===== src/rtl/lfsr_word_packer_pkg.sv =====
// Shared types and default parameters for the LFSR word packer.
package lfsr_word_packer_pkg;

  localparam int DEF_WIDTH     = 8;
  localparam int DEF_RUN_LIMIT = 32;

  typedef enum logic {
    FILL = 1'b0,
    HALT = 1'b1
  } state_e;

endpackage


===== src/rtl/lfsr_word_fifo.sv =====
// Two-entry first-in first-out word buffer. Slot 0 is always the head, so the
// output needs no read pointer; a pop shifts slot 1 down into slot 0.
module lfsr_word_fifo
  import lfsr_word_packer_pkg::*;
#(
  parameter int WIDTH = DEF_WIDTH
) (
  input  logic             clk,
  input  logic             reset,
  input  logic             push_i,
  input  logic             pop_i,
  input  logic [WIDTH-1:0] din_i,
  output logic [WIDTH-1:0] dout_o,
  output logic             full_o,
  output logic             empty_o
);

  logic [WIDTH-1:0] slot0_q, slot0_d;
  logic [WIDTH-1:0] slot1_q, slot1_d;
  logic [1:0]       cnt_q, cnt_d;
  logic             do_pop;
  logic             do_push;

  // Next-state for the slots and occupancy; a push into a full buffer only
  // lands if the head is leaving on the same edge.
  always_comb begin
    slot0_d = slot0_q;
    slot1_d = slot1_q;
    cnt_d   = cnt_q;
    do_pop  = pop_i && (cnt_q != 2'd0);
    do_push = push_i && ((cnt_q != 2'd2) || do_pop);
    case ({do_push, do_pop})
      2'b01: begin
        slot0_d = slot1_q;
        slot1_d = '0;
        cnt_d   = cnt_q - 2'd1;
      end
      2'b10: begin
        if (cnt_q == 2'd0) begin
          slot0_d = din_i;
        end else begin
          slot1_d = din_i;
        end
        cnt_d = cnt_q + 2'd1;
      end
      2'b11: begin
        if (cnt_q == 2'd1) begin
          slot0_d = din_i;
        end else begin
          slot0_d = slot1_q;
          slot1_d = din_i;
        end
      end
      default: begin
      end
    endcase
  end

  // Buffer storage and occupancy register.
  always_ff @(posedge clk) begin
    if (reset) begin
      slot0_q <= '0;
      slot1_q <= '0;
      cnt_q   <= 2'd0;
    end else begin
      slot0_q <= slot0_d;
      slot1_q <= slot1_d;
      cnt_q   <= cnt_d;
    end
  end

  assign empty_o = (cnt_q == 2'd0);
  assign full_o  = (cnt_q == 2'd2);
  assign dout_o  = empty_o ? '0 : slot0_q;

endmodule


===== src/rtl/lfsr_word_packer.sv =====
// Packs the serial LFSR stream into words, buffers them for a valid/ready
// sink and runs a repetition-count health test on the raw bits.
//
//   state | meaning
//   ------+-----------------------------------------------------------
//   FILL  | normal operation, completed words are pushed to the buffer
//   HALT  | stuck stream seen; no more pushes, buffer still drains;
//         | left only by reset
module lfsr_word_packer
  import lfsr_word_packer_pkg::*;
#(
  parameter int WIDTH     = DEF_WIDTH,
  parameter int RUN_LIMIT = DEF_RUN_LIMIT
) (
  input  logic             clk,
  input  logic             reset,
  input  logic             bit_in,
  input  logic             bit_valid,
  output logic [WIDTH-1:0] word_out,
  output logic             word_valid,
  input  logic             word_ready,
  output logic             overflow,
  output logic             stuck_err
);

  localparam int CNT_W = $clog2(WIDTH);
  localparam int RUN_W = $clog2(RUN_LIMIT + 1);

  state_e           state_q, state_d;
  logic [WIDTH-2:0] shreg_q, shreg_d;
  logic [CNT_W-1:0] count_q, count_d;
  logic [RUN_W-1:0] run_q, run_d;
  logic             prev_q, prev_d;
  logic             overflow_q, overflow_d;

  logic [WIDTH-1:0] word_c;
  logic             last_bit;
  logic             stuck_hit;
  logic             push_req;
  logic             pop;
  logic             fifo_full;
  logic             fifo_empty;

  // The completed word is the stored bits plus the current one, first bit at MSB.
  assign word_c   = {shreg_q, bit_in};
  assign last_bit = (count_q == CNT_W'(WIDTH - 1));
  assign pop      = word_valid && word_ready;

  // Shift register and bit counter advance only on valid bits.
  always_comb begin
    shreg_d = shreg_q;
    count_d = count_q;
    if (bit_valid) begin
      shreg_d = word_c[WIDTH-2:0];
      count_d = last_bit ? '0 : count_q + 1'b1;
    end
  end

  // Repetition count; run_q==0 only before the first bit after reset.
  always_comb begin
    run_d  = run_q;
    prev_d = prev_q;
    if (bit_valid) begin
      prev_d = bit_in;
      if (run_q == '0 || bit_in != prev_q) begin
        run_d = RUN_W'(1);
      end else if (run_q != RUN_W'(RUN_LIMIT)) begin
        run_d = run_q + 1'b1;
      end
    end
  end

  assign stuck_hit = bit_valid && (run_d == RUN_W'(RUN_LIMIT));

  // FSM next state and push decision; a word finishing on the same edge the
  // error latches is discarded without counting as an overflow.
  always_comb begin
    state_d    = state_q;
    push_req   = 1'b0;
    overflow_d = overflow_q;
    case (state_q)
      FILL: begin
        if (stuck_hit) begin
          state_d = HALT;
        end else if (bit_valid && last_bit) begin
          push_req = 1'b1;
          if (fifo_full && !pop) begin
            overflow_d = 1'b1;
          end
        end
      end
      HALT: begin
        state_d = HALT;
      end
      default: begin
        state_d = FILL;
      end
    endcase
  end

  // State, packing and health-test registers.
  always_ff @(posedge clk) begin
    if (reset) begin
      state_q    <= FILL;
      shreg_q    <= '0;
      count_q    <= '0;
      run_q      <= '0;
      prev_q     <= 1'b0;
      overflow_q <= 1'b0;
    end else begin
      state_q    <= state_d;
      shreg_q    <= shreg_d;
      count_q    <= count_d;
      run_q      <= run_d;
      prev_q     <= prev_d;
      overflow_q <= overflow_d;
    end
  end

  lfsr_word_fifo #(
    .WIDTH (WIDTH)
  ) u_fifo (
    .clk     (clk),
    .reset   (reset),
    .push_i  (push_req),
    .pop_i   (pop),
    .din_i   (word_c),
    .dout_o  (word_out),
    .full_o  (fifo_full),
    .empty_o (fifo_empty)
  );

  assign word_valid = !fifo_empty;
  assign overflow   = overflow_q;
  assign stuck_err  = (state_q == HALT);

endmodule

===== config.mk =====
export PLATFORM = asap7
export DESIGN_NAME = lfsr_word_packer
export DESIGN_NICKNAME = d
export VERILOG_FILES = /design/src/rtl/lfsr_word_packer_pkg.sv /design/src/rtl/lfsr_word_fifo.sv /design/src/rtl/lfsr_word_packer.sv
export SDC_FILE = /design/constraint.sdc
export NUM_CORES = 1
export LEC_CHECK = 0
export BUFFER_PORTS_ARGS = -buffer_cell BUFx3_ASAP7_75t_R
export CELL_PAD_IN_SITES_DETAIL_PLACEMENT = 1
export CELL_PAD_IN_SITES_GLOBAL_PLACEMENT = 2
export CORE_UTILIZATION = 37
export CORNER = TC
export CTS_BUF_LIST = BUFx4_ASAP7_75t_R
export DETAILED_ROUTE_END_ITERATION = 8
export PLACE_DENSITY_LB_ADDON = 0.12
export REMOVE_ABC_BUFFERS = 1
export SLEW_MARGIN = 5
export SYNTH_ARGS = -nofsm -noshare
export SYNTH_HDL_FRONTEND = slang
export SYNTH_SLANG_ARGS = --single-unit

===== constraint.sdc =====
# times in ps, capacitances in fF
create_clock -name clk -period 300 [get_ports clk]
set_input_delay 15 -clock clk [delete_from_list [all_inputs] [get_ports clk]]
set_output_delay 15 -clock clk [all_outputs]
set_load 3 [all_outputs]

==> run_results.csv, run 1 <==
group,metric,value,unit
detailed_routing,dr.pass1.iters,4,
min_path,holdPathEnd,"run_q[5]",
detailed_routing,post_drt_wl_per_cell,1.836,um
critical_path,worst-endpoint-required,345,ps
clock_tree,cts_htree_levels,2,
detailed_routing,wl_m3,279,um
sta,clock_skew,3.123,ps
yosys,synth_top_cell_by_area,"DFFHQNx1",
final_layout,syn_to_final_growth,12.67,%
detailed_routing,wl_m4,26,um
sta,fin_crit,289.7,ps
min_path,hp-start,"reset",
yosys,syn_avg_cell_area,0.1240,sq um
yosys,synth_xor_area_frac,0.01584,
floorplanning,die_height,11.06,um
critical_path,r2r_slack,10,ps
grt,grt_pass1_vias,2105,
grt,grt-ovfl-total,0,
detailed_routing,drt_iter0_markers,41,
pwr,powerDensity,7686,nW/um^2
placed_design,place.gp.congestion,0.5185,
yosys,synth-main-ff-cell,"DFFHQNx1",
critical_path,rr_worst_depth,7,
sta,hold_viol,0,
final_layout,fin_nets,274,
placed_design,port_buffers,15,
final_layout,postLayoutCellArea,34.22,sq um
yosys,ys_types,33,
yosys,synth_seq_cells,36,
clock_tree,clock_sinks,36,
sta,period_share,0.9658,
yosys,yosys-top-cells-area,"DFFHQNx1, AO21x1, AND3x1, INVx1, AOI21x1",
sta,rsz0062_at_grt,"no",
detailed_routing,viasPerCell,6.690,
critical_path,worstPathMaxFanout,9,
final_layout,fin_util,0.4259,
placed_design,dpl_cell_area,33.20,sq um
floorplanning,floorplan.initialDensity,0.3780,
placed_design,hpwl,462.1,um
yosys,synth_cells,245,
grt,grt_pass1_wl,1.017,mm
critical_path,critPathCaptureType,"flip-flop",
sta,maxSlewHeadroom,0.7228,
detailed_routing,wl_m2,297,um
final_layout,insertedDiodeCount,0,
yosys,yosysSeqAreaShare,0.3457,
job,drv_cap,0,
yosys,synth-compound-area-share,0.2837,
clock_tree,root_buffer,"BUFx4",
clock_tree,clkSlewWorstSetupHoldPaths,22,ps
floorplanning,dieArea,122.3,sq um
critical_path,arrival,335,ps
clock_tree,cts_buffer_depth,2,
floorplanning,core-area,80.35,sq um
status,status,"completed",
sta,worst-slew-pin-transition,88.72,ps
min_path,hold_depth,3,
final_layout,fillCellCount,537,
floorplanning,ioPinCount,16,
yosys,yosys.area_share.simple,0.2468,
critical_path,r2r_end,"u_fifo.slot1_q[7]",
yosys,syn_area,30.37,sq um
detailed_routing,ant_nets,0,
yosys,ys_warn_count,1,
detailed_routing,drc,0,
pwr,leakagePower,0.03359,uW
pwr,ir_drop,2174,uV
critical_path,start_kind,"flip-flop",
grt,track_usage,0.06418,
floorplanning,rows,33,
clock_tree,cts_tree,"done",
critical_path,r2r-start,"run_q[0]",
yosys,synth_comb_area_leader,"compound AO/OA/AOI/OAI gates",
clock_tree,worst_skew_pair.late_latency,56,ps
sta,max_freq,3452,MHz
critical_path,critPathKind,"flip-flop to flip-flop",
grt,grt_max_degree,16,
min_path,hp-class,"input pin to flip-flop",
yosys,async_reset_ff_frac,0,
yosys,synth_top_area_frac,0.3457,
final_layout,drive_gt1_frac,0.3519,
floorplanning,die_w,11.06,um
yosys,synth-adder-area-share,0,
detailed_routing,routed_wl,617,um
sta,maxSlewViolCount,0,
clock_tree,numCtsBuffers,5,
sta,setup_violations,0,
detailed_routing,num_vias,2248,
-- critical path: stages (launching register included) --
cell,delay (ps)
DFFHQNx1,67
AND5x1,50
NAND2x1,15
BUFx3,21
AO21x2,30
OA22x2,40
NAND2x2,29
AO21x2,25
-- layer usage --
metal  share of wire  up-vias  GRT usage
M3              0.45       82     0.1180
M6                 0        0          0
M7                 0        -          0
M5             0.023        0    0.01775
M1                 -      918          -
M4             0.042       13    0.01577
M2              0.48     1235     0.1619
-- worst max path at each step --
stage / end / slack [ps] / start / cells past startpoint
global placement: u_fifo.slot1_q[5] / 5 / run_q[0] / 6
CTS: u_fifo.slot1_q[2] / 2 / run_q[0] / 6
detailed placement: u_fifo.slot1_q[3] / 0.7 / run_q[0] / 6
global route: u_fifo.slot1_q[7] / 1 / run_q[0] / 7
finish: u_fifo.slot1_q[7] / 10 / run_q[0] / 7
floorplan: u_fifo.cnt_q[1] / -28 / u_fifo.cnt_q[1] / 7
-- what timing repair did --
action                                  CTS  global route
endpoints found under the setup margin    0            17
hold endpoints to repair                  7             0
setup buffers                             0             1
gates resized for setup                   0             3
hold buffers                              2             0
-- registers in the layout, summed over array words and instances (netlist names) --
register and cells:
count_q 3, overflow 1, run_q 6, shreg_q 7, stuck_err 1, u_fifo.cnt_q 2, u_fifo.slot0_q 8, u_fifo.slot1_q 8
-- synth_stat cells (5+ instances only) --
| master | count |
|---|---|
| AND3x1 | 19 |
| AND4x1 | 9 |
| AO21x1 | 22 |
| AO21x2 | 9 |
| AOI21x1 | 11 |
| BUFx2 | 10 |
| BUFx6f | 5 |
| DFFHQNx1 | 36 |
| INVx1 | 32 |
| NAND2x1 | 13 |
| NOR2x1 | 13 |
| OA211x2 | 9 |
| OA21x2 | 11 |
| OA222x2 | 7 |
| OR3x1 | 7 |
| OR4x1 | 5 |
-- where the power goes --
part           switching (uW)  internal [uW]  leakage (uW)
Clock                    50.9           38.3      0.000844
Combinational            13.6           11.7        0.0248
Sequential               3.65            145       0.00795
-- metrics by stage --
step / TNS (ps) / hold slack [ps] / total power (uW) / instances / setup slack (ps)
floorplan: -308.5 / 9.709 / 169.8 / 228 / -28.12
global placement: 0 / 47.11 / 179.5 / 325 / 5.057
detailed placement: 0 / 47.69 / 179.5 / 325 / 0.7216
CTS: 0 / 0.7726 / 264.4 / 335 / 2.151
global route: 0 / 3.156 / 270.5 / 336 / 1.158
finish: 0 / 0.3587 / 263.0 / 336 / 10.27
-- layout make-up --
class | instances | area [sq um] | share of cell area
clock buffers | 6 | 0.6124 | 0.01790
clock inverters | 2 | 0.1312 | 0.003835
inverters | 33 | 1.473 | 0.04303
multi-input cells | 159 | 16.64 | 0.4862
flip-flops and latches | 36 | 10.50 | 0.3068
well taps | 66 | 1.925 | 0.05624
repair buffers | 34 | 2.945 | 0.08607
-- logic make-up (layout without fill, tap and decap cells) --
family / count (synthesis) / after routing
and+or+nand+nor: 79 / 79
AOI/OAI and AO/OA: 77 / 77
xor gates and xnor gates: 3 / 3
DFF: 36 / 36
buffers and inverters: 50 / 75
-- layout by cell type (no fill, tap or decap), drive strengths merged --
cell type,Yosys,final
BUF,17,40
DFFHQN,36,36
INV,33,35
AO21,31,31
AND3,19,19
NAND2,16,16
NOR2,13,13
OA21,11,11
AOI21,11,11
OA211,9,9
AND4,9,9
OR3,7,7
OA222,7,7
OR4,6,6
AND2,5,5
AO32,3,3
XNOR2,2,2
AND5,2,2
OR5,2,2
XOR2,1,1
OAI22,1,1
AOI221,1,1
OAI21,1,1
OA22,1,1
AO22,1,1
No activity file was read; power rests on OpenSTA's default activity.
==> run 2, diff against run 1 <==
--- a/config.mk
+++ b/config.mk
@@ -5,12 +5,12 @@
 export SDC_FILE = /design/constraint.sdc
 export NUM_CORES = 1
 export LEC_CHECK = 0
+export ABC_AREA = 1
 export BUFFER_PORTS_ARGS = -buffer_cell BUFx3_ASAP7_75t_R
 export CELL_PAD_IN_SITES_DETAIL_PLACEMENT = 1
 export CELL_PAD_IN_SITES_GLOBAL_PLACEMENT = 2
-export CORE_UTILIZATION = 37
+export CORE_UTILIZATION = 36
 export CORNER = TC
-export CTS_BUF_LIST = BUFx4_ASAP7_75t_R
 export DETAILED_ROUTE_END_ITERATION = 8
 export PLACE_DENSITY_LB_ADDON = 0.12
 export REMOVE_ABC_BUFFERS = 1
==> run_results.csv, run 2 <==
group,metric,value,unit
status,status,"completed",
yosys,synth_seq_cells,36,
placed_design,dpl_worst_slack,-7.072,ps
clock_tree,numCtsBuffers,5,
final_layout,drive_gt1_frac,0.3556,
yosys,synth_commonest_cells,"INVx1, DFFHQNx1, NOR2x1, AOI21x1, OA21x2",
sta,period_share,0.9949,
clock_tree,worst_skew_pair.late_latency,54,ps
sta,worst-slew-pin-transition,69.11,ps
floorplanning,ioPinCount,16,
yosys,yosys-top-cells-area,"DFFHQNx1, AOI21x1, NOR2x1, OA21x2, OAI21x1",
yosys,synth_top_area_frac,0.3023,
floorplanning,rows,36,
floorplanning,die_w,11.82,um
detailed_routing,drt_iter0_markers,20,
critical_path,critPathSlowestCell,"DFFHQNx1",
yosys,yosysMostFrequentCell,"INVx1",
critical_path,crit_chain,"NAND2x2, NOR2x2, NAND2x2, OAI21x1, AOI21x1, BUFx3, NAND3x2, BUFx6f, NOR2x1, NAND3x1, AOI21x1",
final_layout,final_common_cell,"INVx1",
placed_design,place.gp.congestion,0.5238,
floorplanning,die_height,11.82,um
final_layout,fin_util,0.4217,
critical_path,arrival,338,ps
floorplanning,core-area,95.00,sq um
yosys,synth_top_cell_by_area,"DFFHQNx1",
sta,maxSlewViolCount,0,
sta,setup_violations,0,
yosys,syn_avg_cell_area,0.1263,sq um
critical_path,worst-endpoint-required,340,ps
clock_tree,cts_buffer_depth,2,
pwr,powerDensity,7689,nW/um^2
min_path,hold_depth,5,
critical_path,r2r_end,"u_fifo.slot1_q[2]",
sta,clock_skew,5.000,ps
floorplanning,floorplan.initialDensity,0.3656,
yosys,ys_warn_count,1,
floorplanning,dieArea,139.7,sq um
sta,fin_crit,298.5,ps
yosys,syn_area,34.73,sq um
yosys,synth-main-ff-cell,"DFFHQNx1",
detailed_routing,viasPerCell,5.757,
critical_path,crit_start,"run_q[1]",
critical_path,critPathCaptureType,"flip-flop",
detailed_routing,dr.pass1.iters,3,
placed_design,port_buffers,15,
detailed_routing,ant_nets,0,
critical_path,critPathKind,"flip-flop to flip-flop",
pwr,leakagePower,0.03757,uW
sta,maxSlewHeadroom,0.7840,
clock_tree,root_buffer,"BUFx2",
sta,worst_slack,1.541,ps
yosys,synth_cells,275,
detailed_routing,num_vias,2228,
sta,max_freq,3351,MHz
critical_path,critPathCapture,"u_fifo.slot1_q[2]",
critical_path,worstPathMaxFanout,8,
final_layout,final_cell_mix,"INVx1, DFFHQNx1, BUFx3",
detailed_routing,post_drt_wl_per_cell,1.584,um
sta,rsz0062_at_grt,"yes",
grt,grt_max_degree,18,
critical_path,critical_path.max_stage_delay,72,ps
final_layout,insertedDiodeCount,0,
clock_tree,cts_htree_levels,2,
final_layout,fin_nets,320,
detailed_routing,routed_wl,613,um
grt,grt_pass1_vias,2216,
critical_path,r2r_slack,2,ps
final_layout,syn_to_final_growth,15.36,%
yosys,yosysSeqAreaShare,0.3023,
critical_path,r2r-start,"run_q[1]",
sta,hold_viol,0,
placed_design,hpwl,482.7,um
grt,track_usage,0.05913,
pwr,ir_drop,1922,uV
sta,setup_tns,0,ps
clock_tree,clock_sinks,36,
yosys,ys_types,30,
clock_tree,clkSlewWorstSetupHoldPaths,36,ps
clock_tree,cts_tree,"done",
final_layout,top_regs,"u_fifo.slot0_q x8, u_fifo.slot1_q x8, shreg_q x7",
final_layout,fillCellCount,631,
critical_path,start_kind,"flip-flop",
detailed_routing,drc,0,
job,drv_cap,0,
grt,grt_pass1_wl,1.041,mm
grt,grt-ovfl-total,0,
min_path,hp-class,"input pin to flip-flop",
critical_path,rr_worst_depth,11,
yosys,async_reset_ff_frac,0,
[run 2: layer usage]
layer	global-route usage	up-vias	routed length [um]
M1	-	966	-
M2	0.1370	1216	277
M3	0.1165	35	300
M4	0.01890	11	24
M5	0.01627	0	12
M6	0	0	0
M7	0	-	0
[run 2: critical path: cells and delay by family (launching register included)]
family,cells,cell delay (ps)
simple gates,6,102
flops,1,72
compound gates,3,55
buf+inv,2,54
[run 2: cell families (layout without fill, tap and decap cells)]
group | Yosys count | after routing | share of synthesized area
buffers and inverters | 57 | 97 | 0.1079
AND/OR/NAND/NOR | 89 | 89 | 0.2893
XOR/XNOR | 1 | 1 | 0.004618
flip-flops | 36 | 36 | 0.3023
AO/OA/AOI/OAI | 92 | 92 | 0.2960
[run 2: where the power goes]
group | leakage (uW) | total, uW | switching (uW) | internal (uW)
registers | 0.00798 | 157 | 5.72 | 151
logic | 0.0290 | 74.5 | 45.3 | 29.2
clock network | 0.000614 | 76.9 | 47.8 | 29.1
total | 0.0376 | 308 | 98.8 | 209
[run 2: layout make-up]
| cell class | count | area (sq um) | share of cell area |
|---|---|---|---|
| repair buffers | 45 | 3.995 | 0.09971 |
| clock buffers | 7 | 0.5978 | 0.01492 |
| well taps | 72 | 2.100 | 0.05240 |
| inverters | 45 | 2.333 | 0.05822 |
| multi-input cells | 182 | 20.54 | 0.5127 |
| flip-flops and latches | 36 | 10.50 | 0.2620 |
[run 2: worst min-delay path by stage]
| stage | startpoint | end | slack [ps] |
|---|---|---|---|
| final | word_ready | u_fifo.cnt_q[1] | 4 |
| after global routing | bit_in | shreg_q[0] | 0.5 |
| after CTS | bit_in | shreg_q[0] | 3 |
| after detailed placement | reset | u_fifo.slot1_q[2] | 47 |
| after global placement | reset | u_fifo.slot1_q[3] | 46 |
| after floorplan | reset | u_fifo.slot1_q[0] | 10 |
[run 2: what timing repair did]
action,in CTS,in global routing
cloned,1,0
setup buffers,2,1
resized for setup,0,2
hold buffers,7,0
endpoints found under the hold margin,13,0
endpoints found under the setup margin,16,18
pin swaps,4,3
[run 2: metrics by stage]
stage / instances / power, uW / hold WS, ps / instance area, sq um
2_1_floorplan: 263 / 218.0 / 9.709 / 33.30
3_3_place_gp: 369 / 235.9 / 45.54 / 38.55
3_5_place_dp: 369 / 236.3 / 46.52 / 38.55
4_1_cts: 386 / 311.0 / 3.013 / 39.91
5_1_grt: 387 / 319.3 / 0.4713 / 40.07
6_report: 387 / 308.0 / 3.845 / 40.07
==> run 3, diff against run 2 <==
--- a/config.mk
+++ b/config.mk
@@ -6,13 +6,13 @@
 export NUM_CORES = 1
 export LEC_CHECK = 0
 export ABC_AREA = 1
-export BUFFER_PORTS_ARGS = -buffer_cell BUFx3_ASAP7_75t_R
 export CELL_PAD_IN_SITES_DETAIL_PLACEMENT = 1
 export CELL_PAD_IN_SITES_GLOBAL_PLACEMENT = 2
-export CORE_UTILIZATION = 36
+export CORE_UTILIZATION = 25
 export CORNER = TC
 export DETAILED_ROUTE_END_ITERATION = 8
-export PLACE_DENSITY_LB_ADDON = 0.12
+export DONT_BUFFER_PORTS = 1
+export PLACE_DENSITY = 0.53
 export REMOVE_ABC_BUFFERS = 1
 export SLEW_MARGIN = 5
 export SYNTH_ARGS = -nofsm -noshare
==> run_results.csv, run 3 (synthesis gave the netlist of run 2 again) <==
group,metric,value,unit
detailed_routing,num_vias,2126,
final_layout,final_cell_mix,"INVx1, DFFHQNx1, NOR2x1",
sta,hold_viol,0,
critical_path,worst-endpoint-required,344,ps
critical_path,critical_path.max_stage_delay,68,ps
grt,grt_pass1_wl,1.051,mm
pwr,ir_drop,2069,uV
critical_path,critPathSlowestCell,"DFFHQNx1",
min_path,hold_depth,5,
grt,grt-ovfl-total,0,
pwr,swShare,0.2951,
final_layout,insertedDiodeCount,0,
placed_design,place.gp.congestion,0.5077,
critical_path,arrival,341,ps
sta,worst-slew-pin-transition,84.10,ps
pwr,power,343.1,uW
sta,maxSlewViolCount,0,
detailed_routing,drc,0,
placed_design,dpl_cell_area,37.76,sq um
detailed_routing,drt_iter0_markers,29,
min_path,hp-start,"word_ready",
clock_tree,cts_htree_levels,2,
sta,clock_skew,2.816,ps
placed_design,hpwl,502.8,um
pwr,pwr-share-seq,0.457,
final_layout,drive_gt1_frac,0.3167,
critical_path,r2r_end,"u_fifo.slot1_q[2]",
detailed_routing,ant_nets,0,
critical_path,r2r-start,"run_q[1]",
critical_path,critPathBufInv,1,
clock_tree,cts_tree,"done",
final_layout,seq_area,10.50,sq um
critical_path,path_delay_family,"simple AND/OR/NAND/NOR gates",
critical_path,critPathCaptureType,"flip-flop",
sta,rsz0062_at_grt,"yes",
critical_path,crit_chain,"NAND2x2, NOR2x2, NAND2x2, OAI21x1, AOI21x1, BUFx6f, AND4x2, OAI21x1, AOI21x1",
min_path,holdPathEnd,"u_fifo.cnt_q[1]",
final_layout,fin_nets,304,
grt,grt_max_degree,15,
grt,track_usage,0.04406,
clock_tree,cts_buffer_depth,2,
final_layout,syn_to_final_growth,14.02,%
sta,maxSlewHeadroom,0.7372,
floorplanning,die_w,13.79,um
pwr,leakagePower,0.03604,uW
floorplanning,rows,43,
floorplanning,dieArea,190.1,sq um
final_layout,multiInputGateArea,20.48,sq um
pwr,internal_power,241.8,uW
final_layout,fillCellCount,736,
sta,worst_slack,3.398,ps
critical_path,r2r_slack,3,ps
detailed_routing,routed_wl,619,um
sta,fin_crit,296.6,ps
detailed_routing,post_drt_wl_per_cell,1.604,um
detailed_routing,viasPerCell,5.508,
final_layout,top_regs,"u_fifo.slot0_q x8, u_fifo.slot1_q x8, shreg_q x7",
sta,period_share,0.9887,
critical_path,worstPathMaxFanout,8,
pwr,clock_power_share,0.337,
critical_path,critPathKind,"flip-flop to flip-flop",
grt,grt_pass1_vias,2140,
status,status,"completed",
clock_tree,numCtsBuffers,5,
floorplanning,ioPinCount,16,
floorplanning,core-area,136.0,sq um
pwr,power_frac_comb,0.206,
pwr,powerDensity,8664,nW/um^2
job,drv_cap,0,
floorplanning,floorplan.initialDensity,0.2553,
final_layout,final_common_cell,"INVx1",
floorplanning,die_height,13.79,um
clock_tree,clock_sinks,36,
placed_design,port_buffers,0,
final_layout,postLayoutCellArea,39.60,sq um
clock_tree,root_buffer,"BUFx4",
detailed_routing,dr.pass1.iters,2,
pwr,p_sw,101.2,uW
clock_tree,clkSlewWorstSetupHoldPaths,24,ps
placed_design,dpl_worst_slack,-0.4552,ps
sta,setup_violations,0,
sta,hold_slack,5.299,ps
critical_path,rr_worst_depth,9,
sta,max_freq,3372,MHz
min_path,hp-class,"input pin to flip-flop",
clock_tree,worst_skew_pair.late_latency,57,ps
critical_path,start_kind,"flip-flop",
## run 3: changes by cell type in the layout (fill, tap and decap cells not counted), sizes merged
cell  before  now
BUF       52   37
## run 3: final cells by class
cell class | count | share of cell area
clock buffer | 8 | 0.02614
inverter | 45 | 0.05854
multi-input combinational | 182 | 0.5173
sequential | 36 | 0.2651
tap | 86 | 0.06333
timing repair buffer | 29 | 0.06959
## run 3: worst register-to-register path: cells and delay by family, from the launching register on
family	cells	stage delay, ps
compound gates	4	72
buf+inv	1	26
flops	1	68
simple gates	4	116
## run 3: power groups by stage
| stage | registers [uW] | clock network, uW | logic (uW) |
|---|---|---|---|
| after floorplan | 163 | 0 | 55.1 |
| after global placement | 163 | 0 | 68.0 |
| after detailed placement | 163 | 0 | 68.1 |
| after CTS | 157 | 119 | 72.5 |
| after global routing | 157 | 124 | 75.7 |
| final | 157 | 116 | 70.8 |
## run 3: worst max path at each step
stage | from | end | depth (start not counted)
floorplan | run_q[0] | u_fifo.slot0_q[0] | 7
global placement | run_q[4] | u_fifo.slot0_q[4] | 10
detailed placement | run_q[0] | u_fifo.slot1_q[4] | 9
global route | run_q[1] | u_fifo.slot1_q[4] | 9
CTS | run_q[0] | u_fifo.slot1_q[4] | 9
finish | run_q[1] | u_fifo.slot1_q[2] | 9
## run 3: repair_timing
item / 4_1_cts / 5_1_grt
gates resized for setup: 0 / 1
endpoints found under the setup margin: 0 / 18
hold buffers: 7 / 0
setup buffers: 0 / 3
endpoints found under the hold margin: 24 / 0
## run 3: metal layers
layer	GRT usage	up-vias	wire length, um
M7	0	-	0
M6	0	0	0
M5	0.01211	0	12
M4	0.01823	11	22
M3	0.08010	35	287
M2	0.1053	1145	296
M1	-	935	-
## run 3: through the flow
step / setup TNS [ps] / utilization / std cells
global placement: 0 / 0.2776 / 368
CTS: 0 / 0.2889 / 383
detailed placement: -0.7209 / 0.2776 / 368
global route: -65.79 / 0.2911 / 386
floorplan: -688.7 / - / 263
finish: 0 / 0.2911 / 386
